## src/rtl/approx_mult_pkg.sv

```systemverilog
// Shared types and helpers for the truncated/exact pipelined multiplier.
// The keep predicate decides which partial-product bits survive truncation.
package approx_mult_pkg;

  typedef enum logic {
    MODE_EXACT  = 1'b0,
    MODE_APPROX = 1'b1
  } mode_e;

  localparam int unsigned WIDTH_DEF  = 8;
  localparam int unsigned PROD_W_DEF = 2 * WIDTH_DEF;
  localparam int unsigned SPLIT_DEF  = WIDTH_DEF / 2;

  function automatic int unsigned prod_w(int unsigned width);
    return 2 * width;
  endfunction

  function automatic int unsigned row_split(int unsigned width);
    return width / 2;
  endfunction

  // Partial-product bit x[i]&y[j] is kept in approximate mode when its weight is >= 2^l.
  function automatic logic trunc_mask(int i, int j, int l);
    return (i + j) >= l;
  endfunction

endpackage

```

## src/rtl/approx_mult_pipe_if.sv

```systemverilog
// Operand/result handshake bundle for approx_mult_pipe.
// master = operand source and result consumer, slave = the multiplier.
interface approx_mult_pipe_if #(
  parameter int unsigned WIDTH = 8
);
  logic                 in_valid;
  logic                 in_ready;
  logic [WIDTH-1:0]     x;
  logic [WIDTH-1:0]     y;
  logic                 mode;
  logic                 out_valid;
  logic                 out_ready;
  logic [2*WIDTH-1:0]   z;
  logic [2*WIDTH-1:0]   err;

  modport master (
    output in_valid, x, y, mode, out_ready,
    input  in_ready, out_valid, z, err
  );

  modport slave (
    input  in_valid, x, y, mode, out_ready,
    output in_ready, out_valid, z, err
  );
endinterface

```

## src/rtl/approx_pp_rows.sv

```systemverilog
// Combinational sum of partial-product rows ROW_LO..ROW_HI-1 of x*y, both with all
// bits and with only the bits kept by truncation level L.
module approx_pp_rows
  import approx_mult_pkg::*;
#(
  parameter int unsigned WIDTH  = 8,
  parameter int unsigned L      = 6,
  parameter int unsigned ROW_LO = 0,
  parameter int unsigned ROW_HI = 4
) (
  input  logic [WIDTH-1:0]   x,
  input  logic [WIDTH-1:0]   y,
  output logic [2*WIDTH-1:0] sum_exact,
  output logic [2*WIDTH-1:0] sum_trunc
);

  localparam int unsigned PW    = prod_w(WIDTH);
  localparam int unsigned NROWS = ROW_HI - ROW_LO;

  logic [NROWS-1:0][PW-1:0] rows_e;
  logic [NROWS-1:0][PW-1:0] rows_t;

  for (genvar g = 0; g < NROWS; g++) begin : g_row
    localparam int J = ROW_LO + g;
    logic [WIDTH-1:0] keep;
    logic [WIDTH-1:0] pp;

    for (genvar i = 0; i < WIDTH; i++) begin : g_bit
      assign keep[i] = trunc_mask(i, J, int'(L));
    end

    assign pp        = x & {WIDTH{y[J]}};
    assign rows_e[g] = {{WIDTH{1'b0}}, pp} << J;
    assign rows_t[g] = {{WIDTH{1'b0}}, pp & keep} << J;
  end

  // Each partial sum is bounded by x*y, so PW bits never overflow.
  always_comb begin
    sum_exact = '0;
    sum_trunc = '0;
    for (int g = 0; g < NROWS; g++) begin
      sum_exact = sum_exact + rows_e[g];
      sum_trunc = sum_trunc + rows_t[g];
    end
  end

endmodule

```

## src/rtl/approx_mult_pipe.sv

```systemverilog
// Three-stage pipelined unsigned multiplier with per-operation exact/truncated result,
// per-result error, global-stall backpressure and transfer/max-error statistics.
module approx_mult_pipe
  import approx_mult_pkg::*;
#(
  parameter int unsigned WIDTH = 8,
  parameter int unsigned L     = 6,
  parameter int unsigned CNT_W = 32
) (
  input  logic                 clk,
  input  logic                 rst,
  approx_mult_pipe_if.slave    bus,
  input  logic                 stat_clr,
  output logic [CNT_W-1:0]     op_cnt,
  output logic [2*WIDTH-1:0]   max_err
);

  localparam int unsigned PW    = prod_w(WIDTH);
  localparam int unsigned SPLIT = row_split(WIDTH);

  logic adv;
  logic xfer;

  // S1
  logic             v1_q;
  logic [WIDTH-1:0] x1_q;
  logic [WIDTH-1:0] y1_q;
  mode_e            mode1_q;

  // S2
  logic             v2_q;
  mode_e            mode2_q;
  logic [PW-1:0]    lo_exact_q, lo_trunc_q, hi_exact_q, hi_trunc_q;
  logic [PW-1:0]    lo_exact_d, lo_trunc_d, hi_exact_d, hi_trunc_d;

  // S3
  logic             out_valid_q;
  logic [PW-1:0]    z_q, err_q;
  logic [PW-1:0]    z_d, err_d;

  logic [CNT_W-1:0] op_cnt_q;
  logic [PW-1:0]    max_err_q;

  // Whole pipe moves as one; a held result freezes every stage behind it.
  assign adv          = !out_valid_q | bus.out_ready;
  assign bus.in_ready = adv;
  assign xfer         = out_valid_q & bus.out_ready;

  approx_pp_rows #(
    .WIDTH  (WIDTH),
    .L      (L),
    .ROW_LO (0),
    .ROW_HI (SPLIT)
  ) u_rows_lo (
    .x         (x1_q),
    .y         (y1_q),
    .sum_exact (lo_exact_d),
    .sum_trunc (lo_trunc_d)
  );

  approx_pp_rows #(
    .WIDTH  (WIDTH),
    .L      (L),
    .ROW_LO (SPLIT),
    .ROW_HI (WIDTH)
  ) u_rows_hi (
    .x         (x1_q),
    .y         (y1_q),
    .sum_exact (hi_exact_d),
    .sum_trunc (hi_trunc_d)
  );

  always_comb begin
    logic [PW-1:0] exact_sum;
    logic [PW-1:0] trunc_sum;
    exact_sum = lo_exact_q + hi_exact_q;
    trunc_sum = lo_trunc_q + hi_trunc_q;
    z_d       = (mode2_q == MODE_APPROX) ? trunc_sum : exact_sum;
    err_d     = exact_sum - z_d;
  end

  always_ff @(posedge clk or posedge rst) begin
    if (rst) begin
      v1_q        <= 1'b0;
      x1_q        <= '0;
      y1_q        <= '0;
      mode1_q     <= MODE_EXACT;
      v2_q        <= 1'b0;
      mode2_q     <= MODE_EXACT;
      lo_exact_q  <= '0;
      lo_trunc_q  <= '0;
      hi_exact_q  <= '0;
      hi_trunc_q  <= '0;
      out_valid_q <= 1'b0;
      z_q         <= '0;
      err_q       <= '0;
    end else if (adv) begin
      v1_q        <= bus.in_valid;
      x1_q        <= bus.x;
      y1_q        <= bus.y;
      mode1_q     <= mode_e'(bus.mode);
      v2_q        <= v1_q;
      mode2_q     <= mode1_q;
      lo_exact_q  <= lo_exact_d;
      lo_trunc_q  <= lo_trunc_d;
      hi_exact_q  <= hi_exact_d;
      hi_trunc_q  <= hi_trunc_d;
      out_valid_q <= v2_q;
      z_q         <= z_d;
      err_q       <= err_d;
    end
  end

  // Clear wins over a coincident transfer, which is then not counted.
  always_ff @(posedge clk or posedge rst) begin
    if (rst) begin
      op_cnt_q  <= '0;
      max_err_q <= '0;
    end else if (stat_clr) begin
      op_cnt_q  <= '0;
      max_err_q <= '0;
    end else if (xfer) begin
      if (op_cnt_q != '1) begin
        op_cnt_q <= op_cnt_q + 1'b1;
      end
      if (err_q > max_err_q) begin
        max_err_q <= err_q;
      end
    end
  end

  assign bus.out_valid = out_valid_q;
  assign bus.z         = z_q;
  assign bus.err       = err_q;
  assign op_cnt        = op_cnt_q;
  assign max_err       = max_err_q;

endmodule

```

## src/flat_wrapper.sv

```systemverilog
// flat-port wrapper written by rule: the top's interface ports become plain ports
module approx_mult_pipe_flat import approx_mult_pkg::*;
#(
  parameter int unsigned WIDTH = 8,
  parameter int unsigned L     = 6,
  parameter int unsigned CNT_W = 32
)
  (clk, rst, stat_clr, op_cnt, max_err, bus_in_valid, bus_x, bus_y, bus_mode, bus_out_ready, bus_in_ready, bus_out_valid, bus_z, bus_err);
  approx_mult_pipe_if #(.WIDTH(WIDTH)) bus_i ();
  input  logic clk;
  input  logic rst;
  input  logic stat_clr;
  output logic [CNT_W-1:0] op_cnt;
  output logic [2*WIDTH-1:0] max_err;
  input wire logic [$bits(bus_i.in_valid)-1:0] bus_in_valid;
  input wire logic [$bits(bus_i.x)-1:0] bus_x;
  input wire logic [$bits(bus_i.y)-1:0] bus_y;
  input wire logic [$bits(bus_i.mode)-1:0] bus_mode;
  input wire logic [$bits(bus_i.out_ready)-1:0] bus_out_ready;
  output wire logic [$bits(bus_i.in_ready)-1:0] bus_in_ready;
  output wire logic [$bits(bus_i.out_valid)-1:0] bus_out_valid;
  output wire logic [$bits(bus_i.z)-1:0] bus_z;
  output wire logic [$bits(bus_i.err)-1:0] bus_err;
  assign bus_i.in_valid = bus_in_valid;
  assign bus_i.x = bus_x;
  assign bus_i.y = bus_y;
  assign bus_i.mode = bus_mode;
  assign bus_i.out_ready = bus_out_ready;
  assign bus_in_ready = bus_i.in_ready;
  assign bus_out_valid = bus_i.out_valid;
  assign bus_z = bus_i.z;
  assign bus_err = bus_i.err;
  approx_mult_pipe #(.WIDTH(WIDTH), .L(L), .CNT_W(CNT_W)) u_core (.clk(clk), .rst(rst), .bus(bus_i), .stat_clr(stat_clr), .op_cnt(op_cnt), .max_err(max_err));
endmodule
```

## config.mk

```make
export PLATFORM = ihp-sg13g2
export DESIGN_NAME = approx_mult_pipe_flat
export DESIGN_NICKNAME = d
export VERILOG_FILES = /design/src/rtl/approx_mult_pkg.sv /design/src/rtl/approx_mult_pipe_if.sv /design/src/rtl/approx_pp_rows.sv /design/src/rtl/approx_mult_pipe.sv /design/src/flat_wrapper.sv
export SDC_FILE = /design/constraint.sdc
export NUM_CORES = 1
export LEC_CHECK = 0
export ABC_CLOCK_PERIOD_IN_PS = 3650
export BUFFER_PORTS_ARGS = -buffer_cell sg13g2_buf_4
export CORE_ASPECT_RATIO = 0.7
export CORE_MARGIN = 25
export CORE_UTILIZATION = 45
export DETAILED_ROUTE_END_ITERATION = 10
export GPL_TIMING_DRIVEN = 0
export HOLD_SLACK_MARGIN = 0.1
export MAX_ROUTING_LAYER = Metal4
export PLACE_DENSITY_LB_ADDON = 0.25
export SYNTH_ARGS = -nofsm -noshare
export SYNTH_HDL_FRONTEND = slang
export SYNTH_HIERARCHICAL = 1
export SYNTH_SLANG_ARGS = --single-unit
```

## constraint.sdc

```tcl
create_clock -name clk -period 3.65 [get_ports clk]
set_input_delay 0.365 -clock clk [delete_from_list [all_inputs] [get_ports clk]]
set_output_delay 0.365 -clock clk [all_outputs]
set_load 0.01 [all_outputs]
```

==> run metrics, run 1 <==
status finished with violations; failing checks max-fanout violations; # hold bufs at CTS 0; Tmin final 3.14 ns; CP endpoint kind register; Worst Path Buf+Inv 8; Setup Fix Bufs, Post-CTS 0; cell family with most CP delay buffers and inverters; max cap viols 0; Iter 0 DRT Violations 893; DRC Markers 0; Synth Register Bits 165; drt total wl 59.0 mm; data required time of the critical path 3.82 ns; Syn Inst Count 1781; GR Overflow Total 0; PwrDens 411 nW/um^2; clock skew 0.00455 ns; CTS buffer count 49; CP startpoint kind register; Clock transition at path regs 0.02 ns; antenna diode count 0; final setup fails 0; clk sinks 165; fraction of layout cells with a size suffix above 1 10.9%; CP max stage delay 0.35 ns; Max Clk Rate 319 MHz; CP endpoint u_core/hi_trunc_q[14]; worst path cell trace buf_16, buf_1, buf_4, buf_1, and2_1, buf_1, buf_1, o21ai_1, a221oi_1, nand3_1, nand4_1, nand4_1, buf_2, a221oi_1, a21oi_1, xnor2_1, buf_1, mux2_1; Setup CP Type reg2reg; min-delay worst type in2reg; vias 13400; Register Area 8080 um^2; CTS root buf buf_16; CP most frequent cell buf_1; num ports 104; Place WS 0.628 ns; vias in the first global route 13400; Final Hold Vio Count 0; pins over their fanout limit 1; initial antenna violation count 0; CP max-delay cell dfrbpq_1; Layout Nets 2078; first-pass GRT wire length 90.8 mm; DR WL Metal4 2.12 mm; htree depth 5; post-DP HPWL 47.3 mm; Crit path depth 18; footprint of the multi-input gates 15100 um^2; syn_area_per_cell 14.0 um^2; worst r2r path cells 18; DR pass1 iterations 5; post-placement cell area 27300 um^2; I/O Buffers 102; Well-Tap Cells 0; fin area 29500 um^2; post-route ant nets 0; drt wl/cell 28.6 um; Die X 331 um; vias per inst 6.50; clk buf depth 3; worst setup margin 0.512 ns; Initial Util 46.1%; CTS tree built; DRT Metal2 WL 28.1 mm; Layout Area Growth over Synthesis 18.5%; Synth Flop Type dfrbpq_1; Slew @ Worst Pin 0.385 ns; Peak VDD IR 0.0152 V; # fillers 3037; Final Cycle Share 86.0%; Die ar. 81800 um^2; most common cell after layout, fill and taps aside nand2_1; Worst-Skew Late Latency 0.29 ns; RR Startpoint u_core/x1_q[2]; RSZ-0062 raised after global routing no; post-CTS sizing 0; Worst R2R Setup Slack 0.51 ns; Slew Viols, Final 0; most frequent cells in the layout nand2_1, buf_1, dfrbpq_1, o21ai_1, nor2_1; Max-slew headroom 84.7%; GPL Wtd Cong 0.589; Synth Warn # 6; worst-path maximum fanout 8; Worst setup startpoint u_core/x1_q[2]; Post-Syn Area 24900 um^2; wire length on Metal3 28.7 mm; Worst R2R End u_core/hi_trunc_q[14]; Distinct cells, synth 39; Core Area 54000 um^2; Die Span Y 247 um; register area share after synthesis 32.5%; worst path arrival time 3.31 ns; largest net degree at the start of global routing 17; GRT Total Usage 12.8%; Synth top area share 32.5%; row count 51; Leak 1730 nW; ranking of synthesized cells by area dfrbpq_1, xnor2_1, mux2_1, o21ai_1, nand2_1; Synth area leader dfrbpq_1
## per-layer routing
metal | vias to the layer above | GRT usage (%) | part of all wire, %
Metal5 | - | - | 0
Metal4 | 0 | 0.130 | 3.6
Metal3 | 450 | 16.3 | 49
Metal2 | 6169 | 21.0 | 48
Metal1 | 6760 | - | -
## worst min path at each step
| stage | from | endpoint | slack, ns | depth (start not counted) |
|---|---|---|---|---|
| after floorplan | u_core/mode1_q | u_core/mode2_q | 0.26 | 2 |
| after global placement | u_core/bus.z[12] | u_core/bus.z[12] | 0.28 | 2 |
| after detailed placement | u_core/bus.z[3] | u_core/bus.z[3] | 0.28 | 2 |
| after CTS | bus_mode | u_core/mode1_q | 0.23 | 2 |
| after global routing | bus_mode | u_core/mode1_q | 0.23 | 2 |
| final | bus_y[0] | u_core/y1_q[0] | 0.27 | 2 |
## sequential cells by signal, indices dropped and copies added, names as in the netlist, 8 cells and up
| name | count |
|---|---|
| u_core/bus.z | 16 |
| u_core/op_cnt | 32 |
| u_core/hi_trunc_q | 16 |
| u_core/max_err | 16 |
| u_core/lo_exact_q | 16 |
| u_core/y1_q | 8 |
| u_core/hi_exact_q | 16 |
| u_core/bus.err | 16 |
| u_core/lo_trunc_q | 16 |
| u_core/x1_q | 8 |
## per-stage QoR
stage	setup TNS [ns]	total power [W]	utilization, %	hold WS (ns)	instances
finish	0	0.0121	54.6	0.266	2059
global route	0	0.0128	54.6	0.226	2059
CTS	0	0.0121	54.6	0.227	2059
detailed placement	0	0.00934	50.5	0.281	2005
global placement	-157.59	0.00910	49.1	0.277	1905
floorplan	0	0.00786	-	0.262	1803
## cells by family (layout without fill, tap and decap cells)
family | Yosys count | after routing | share of synthesized area, %
AOI/OAI and AO/OA | 377 | 377 | 15.5
xor gates and xnor gates | 213 | 213 | 12.4
buffers and inverters | 202 | 458 | 7.07
DFF | 165 | 165 | 32.5
muxes | 98 | 98 | 7.14
other | 2 | 24 | 0.0583
and+or+nand+nor | 724 | 724 | 25.4
## area by class of cell
type                    count  share of cell area (%)
multi-input cells        1412                    51.0
flip-flops and latches    165                    27.4
clock buffers              49                    7.53
repair buffers            202                    7.47
plain buffers             145                    4.90
inverters                  57                    1.06
tie cells                  24                   0.590
clock inverters             5                  0.0922
## report_power, final
group	internal, W	switching [W]
sequential	0.00317	0.000301
clock	0.00195	0.000753
combinational	0.00264	0.00332
total	0.00776	0.00437
## Yosys cell counts (7+ instances only)
library cell,count
and2_1,54
nor2_1,150
nand2b_1,34
o21ai_1,162
or4_1,7
and3_1,16
nand4_1,27
buf_2,22
buf_1,95
inv_1,56
nor4_1,19
a21oi_1,102
buf_4,16
a221oi_1,47
or2_1,24
xor2_1,71
nand2_1,200
buf_8,10
nand3b_1,16
or3_1,13
nand3_1,48
nor3_1,49
a22oi_1,31
nor2b_1,41
dfrbpq_1,165
a21o_1,32
nor2_2,7
xnor2_1,142
mux2_1,98
Note: power is estimated with default switching activity, not from simulation.
==> inputs of run 2 (changes only) <==
--- a/config.mk
+++ b/config.mk
@@ -8,7 +8,6 @@
 export ABC_CLOCK_PERIOD_IN_PS = 3650
 export BUFFER_PORTS_ARGS = -buffer_cell sg13g2_buf_4
 export CORE_ASPECT_RATIO = 0.7
-export CORE_MARGIN = 25
 export CORE_UTILIZATION = 45
 export DETAILED_ROUTE_END_ITERATION = 10
 export GPL_TIMING_DRIVEN = 0
==> run metrics, run 2 (synthesis results as in run 1) <==
worst path arrival time 3.23 ns; htree depth 5; row count 51; Slew @ Worst Pin 0.392 ns; RSZ-0062 raised after global routing no; Iter 0 DRT Violations 788; Worst setup startpoint u_core/x1_q[2]; num ports 104; post-placement cell area 27300 um^2; Layout Nets 2077; vias 13300; drt total wl 58.8 mm; CTS buffer count 49; CP startpoint kind register; Die Span Y 232 um; Layout Area Growth over Synthesis 18.5%; Worst R2R Setup Slack 0.58 ns; most frequent cells in the layout nand2_1, buf_1, dfrbpq_1, o21ai_1, nor2_1; GRT Total Usage 14.3%; GPL Wtd Cong 0.571; Setup CP Type reg2reg; Max-slew headroom 84.4%; # hold bufs at CTS 0; min-delay worst type in2reg; worst r2r path cells 18; Worst Path Buf+Inv 8; antenna diode count 0; max FFs per register 32; Final Hold Vio Count 0; most common cell after layout, fill and taps aside nand2_1; Slew Viols, Final 0; Tmin final 3.07 ns; failing checks max-fanout violations; pins over their fanout limit 1; CP max-delay cell dfrbpq_1; cell family with most CP delay buffers and inverters; footprint of the multi-input gates 15100 um^2; Core Area 54100 um^2; post-DP HPWL 46.9 mm; CTS tree built; Clock transition at path regs 0.02 ns; CP max stage delay 0.33 ns; first-pass GRT wire length 91.3 mm; clock skew 0.0137 ns; worst path cell trace buf_16, buf_1, buf_4, buf_1, and2_1, buf_1, buf_1, o21ai_1, a221oi_1, nand3_1, nand4_1, nand4_1, buf_2, a221oi_1, a21oi_1, xnor2_1, buf_1, mux2_1; Final Cycle Share 84.1%; CTS root buf buf_16; Worst-Skew Late Latency 0.29 ns; # fillers 3072; max cap viols 0; initial antenna violation count 0; worst hold start bus_y[0]; post-route ant nets 0; DRC Markers 0; largest net degree at the start of global routing 17; Peak VDD IR 0.00931 V; CP most frequent cell buf_1; fraction of layout cells with a size suffix above 1 10.9%; CP endpoint kind register; RR Startpoint u_core/x1_q[2]; hold-critical path depth 2; fin area 29500 um^2; vias in the first global route 13500; Initial Util 46.0%; PwrDens 411 nW/um^2; worst-path maximum fanout 8; GR Overflow Total 0; final setup fails 0; clk sinks 165; Leak 1730 nW; Register Area 8080 um^2; DR pass1 iterations 4; I/O Buffers 102; Worst R2R End u_core/hi_trunc_q[14]; worst setup margin 0.582 ns; clk buf depth 3; post-CTS sizing 0; vias per inst 6.47; status finished with violations; data required time of the critical path 3.82 ns; drt wl/cell 28.6 um; Max Clk Rate 326 MHz; Well-Tap Cells 0; WHS Endpoint u_core/y1_q[0]; Die ar. 73300 um^2; Die X 316 um; Setup Fix Bufs, Post-CTS 0; Place WS 0.662 ns; Crit path depth 18
## run 2: worst max-delay path by stage
| stage | endpoint |
|---|---|
| after floorplan | u_core/bus.err[0] |
| after global placement | u_core/hi_trunc_q[1] |
| after detailed placement | u_core/hi_trunc_q[14] |
| after CTS | u_core/hi_trunc_q[14] |
| after global routing | u_core/hi_trunc_q[14] |
| final | u_core/hi_trunc_q[14] |
## run 2: power breakdown
group / switching (W) / internal [W]
registers: 0.000307 / 0.00317
logic: 0.00331 / 0.00264
clock network: 0.000755 / 0.00195
## run 2: layout make-up
type,instances,area share (%)
buffer,145,4.91
clock buffer,49,7.53
clock inverter,5,0.0922
inverter,57,1.06
multi-input combinational,1412,51.0
sequential,165,27.4
tie,24,0.590
timing repair buffer,201,7.45
## run 2: metal layers
metal / track usage [%] / wire length (um)
Metal2: 23.4 / 28800
Metal3: 18.3 / 28500
Metal4: 0.0632 / 1470
Metal5: - / 0
## run 2: metrics by stage
stage	instances	total power [W]	utilization [%]	hold slack (ns)	TNS, ns
after floorplan	1803	0.00786	-	0.262	0
after global placement	1905	0.00909	49.0	0.280	-157.15
after detailed placement	2004	0.00931	50.4	0.283	0
after CTS	2058	0.0121	54.5	0.229	0
after global routing	2058	0.0128	54.5	0.232	0
final	2058	0.0121	54.5	0.267	0
## run 2: worst reg2reg max path, stage by stage (launching register included)
cell	delay, ns
dfrbpq_1	0.33
buf_16	0.14
buf_1	0.17
buf_4	0.15
buf_1	0.18
and2_1	0.13
buf_1	0.09
buf_1	0.18
o21ai_1	0.13
a221oi_1	0.24
nand3_1	0.20
nand4_1	0.10
nand4_1	0.16
buf_2	0.14
a221oi_1	0.14
a21oi_1	0.12
xnor2_1	0.15
buf_1	0.09
mux2_1	0.10
==> inputs of run 3 (changes only) <==
--- a/config.mk
+++ b/config.mk
@@ -5,7 +5,7 @@
 export SDC_FILE = /design/constraint.sdc
 export NUM_CORES = 1
 export LEC_CHECK = 0
-export ABC_CLOCK_PERIOD_IN_PS = 3650
+export ABC_CLOCK_PERIOD_IN_PS = 2800
 export BUFFER_PORTS_ARGS = -buffer_cell sg13g2_buf_4
 export CORE_ASPECT_RATIO = 0.7
 export CORE_UTILIZATION = 45
==> constraint.sdc (replaced) <==
create_clock -name clk -period 2.8 [get_ports clk]
set_input_delay 0.28 -clock clk [delete_from_list [all_inputs] [get_ports clk]]
set_output_delay 0.28 -clock clk [all_outputs]
set_load 0.01 [all_outputs]
==> run metrics, run 3 (synthesis results as in run 1) <==
Final Cycle Share 95.9%; Pint 0.0103 W; Layout Nets 2128; PwrDens 536 nW/um^2; # hold bufs at CTS 0; GRT Total Usage 14.3%; vias 13500; CP max stage delay 0.23 ns; num ports 104; Sw Ratio 36.1%; Iter 0 DRT Violations 837; vias per inst 6.42; P_sw 0.00581 W; most common cell after layout, fill and taps aside buf_1; DR pass1 iterations 5; post-route ant nets 0; Max-slew headroom 84.8%; Max Clk Rate 372 MHz; fraction of layout cells with a size suffix above 1 12.7%; Clock transition at path regs 0.02 ns; final setup fails 0; max cap viols 0; pins over their fanout limit 1; clk sinks 165; post-DP HPWL 46.5 mm; Die Span Y 232 um; Worst-Skew Late Latency 0.30 ns; DRC Markers 0; most frequent cells in the layout buf_1, nand2_1, o21ai_1, dfrbpq_1, nor2_1; Initial Util 46.0%; I/O Buffers 102; Setup CP Type reg2reg; cell family with most CP delay compound AO/OA/AOI/OAI gates; Final Hold Vio Count 0; clock skew 0.0106 ns; CP max-delay cell dfrbpq_1; largest net degree at the start of global routing 17; worst-path maximum fanout 8; Slew Viols, Final 0; Worst Path Buf+Inv 2; status finished with violations; sequential fraction of design power 28.2%; max FFs per register 32; Clock power frac 21.8%; worst path arrival time 2.86 ns; CP endpoint kind register; initial antenna violation count 0; Die X 316 um; setup_tns 0 ns; Slew @ Worst Pin 0.381 ns; CTS tree built; first-pass GRT wire length 91.4 mm; placed cells 2004; combinational share of power 49.9%; GR Overflow Total 0; worst setup margin 0.115 ns; Die ar. 73300 um^2; Core Area 54100 um^2; drt wl/cell 28.0 um; min-delay worst type in2reg; drt total wl 59.1 mm; Pwr Total 0.0161 W; post-route non-filler standard cell count 2109; Place WS -0.171 ns; Layout Area Growth over Synthesis 20.4%; row count 51; Peak VDD IR 0.0136 V; vias in the first global route 13400; clk buf depth 3; GPL Wtd Cong 0.567; htree depth 5; Well-Tap Cells 0; Leak 1710 nW; data required time of the critical path 2.97 ns; worst path cell trace a22oi_1, o21ai_1, a22oi_1, buf_4, nor3_1, or3_1, buf_1, a221oi_1, nor3_2, nor2_1, a221oi_1, xnor2_1, and2_1, a22oi_1, a221oi_1, xnor2_1, o21ai_1; CP startpoint kind register; failing checks max-fanout violations; antenna diode count 0; CTS root buf buf_16; Tmin final 2.68 ns; CTS buffer count 49
[run 3: power groups by stage]
stage,Combinational (W),Sequential (W),Clock [W]
2_1_floorplan,0.00576,0.00447,0
3_3_place_gp,0.00726,0.00456,0
3_5_place_dp,0.00760,0.00455,0
4_1_cts,0.00767,0.00453,0.00353
5_1_grt,0.00875,0.00461,0.00365
6_report,0.00803,0.00454,0.00351
[run 3: worst register-to-register path, stage delays in order (launching register included)]
cell,delay [ns]
dfrbpq_1,0.23
a22oi_1,0.14
o21ai_1,0.16
a22oi_1,0.11
buf_4,0.12
nor3_1,0.11
or3_1,0.13
buf_1,0.13
a221oi_1,0.12
nor3_2,0.22
nor2_1,0.09
a221oi_1,0.21
xnor2_1,0.22
and2_1,0.14
a22oi_1,0.06
a221oi_1,0.19
xnor2_1,0.13
o21ai_1,0.08
[run 3: path summary, 6_finish.rpt]
| kind | startpoint | endpoint | slack (ns) | cells after the start |
|---|---|---|---|---|
| min in group asynchronous | rst | u_core/lo_trunc_q[11] | 0.41 | 3 |
| max in group asynchronous | rst | u_core/op_cnt[22] | 1.55 | 6 |
| setup / recovery | u_core/lo_exact_q[0] | u_core/bus.err[15] | 0.12 | 17 |
| hold reg to reg | u_core/bus.z[3] | u_core/bus.z[3] | 0.28 | 2 |
| hold / removal | bus_y[3] | u_core/y1_q[3] | 0.18 | 2 |
| setup reg to reg | u_core/lo_exact_q[0] | u_core/bus.err[15] | 0.12 | 17 |
[run 3: metal layers]
metal   track usage [%]  part of all wire (%)  vias to the layer above  routed length, um
Metal1                -                     -                     6857                  -
Metal2             23.5                    48                     6274              28400
Metal3             18.5                    49                      412              28800
Metal4           0.0575                   3.1                        0               1840
Metal5                -                     0                        -                  0
[run 3: area by class of cell]
cell class,instances,area [um^2]
flip-flops and latches,165,8100
multi-input cells,1412,15200
clock buffers,49,2220
repair buffers,258,2650
clock inverters,5,27.2
inverters,57,314
tie cells,24,174
plain buffers,139,1330
fillers,3015,24100
[run 3: what timing repair did]
item                                    CTS  global route
endpoints found under the setup margin    6            29
endpoints found under the hold margin     0             0
setup buffers                             2            55
pin swaps                                 3            58
resized for setup                         2            43
[run 3: per-stage QoR]
step | hold slack (ns) | util (%) | area [um^2]
2_1_floorplan | 0.262 | - | 25100
3_3_place_gp | 0.280 | 49.0 | 26600
3_5_place_dp | 0.282 | 50.4 | 27300
4_1_cts | 0.141 | 54.6 | 29500
5_1_grt | 0.108 | 55.4 | 30000
6_report | 0.179 | 55.4 | 30000
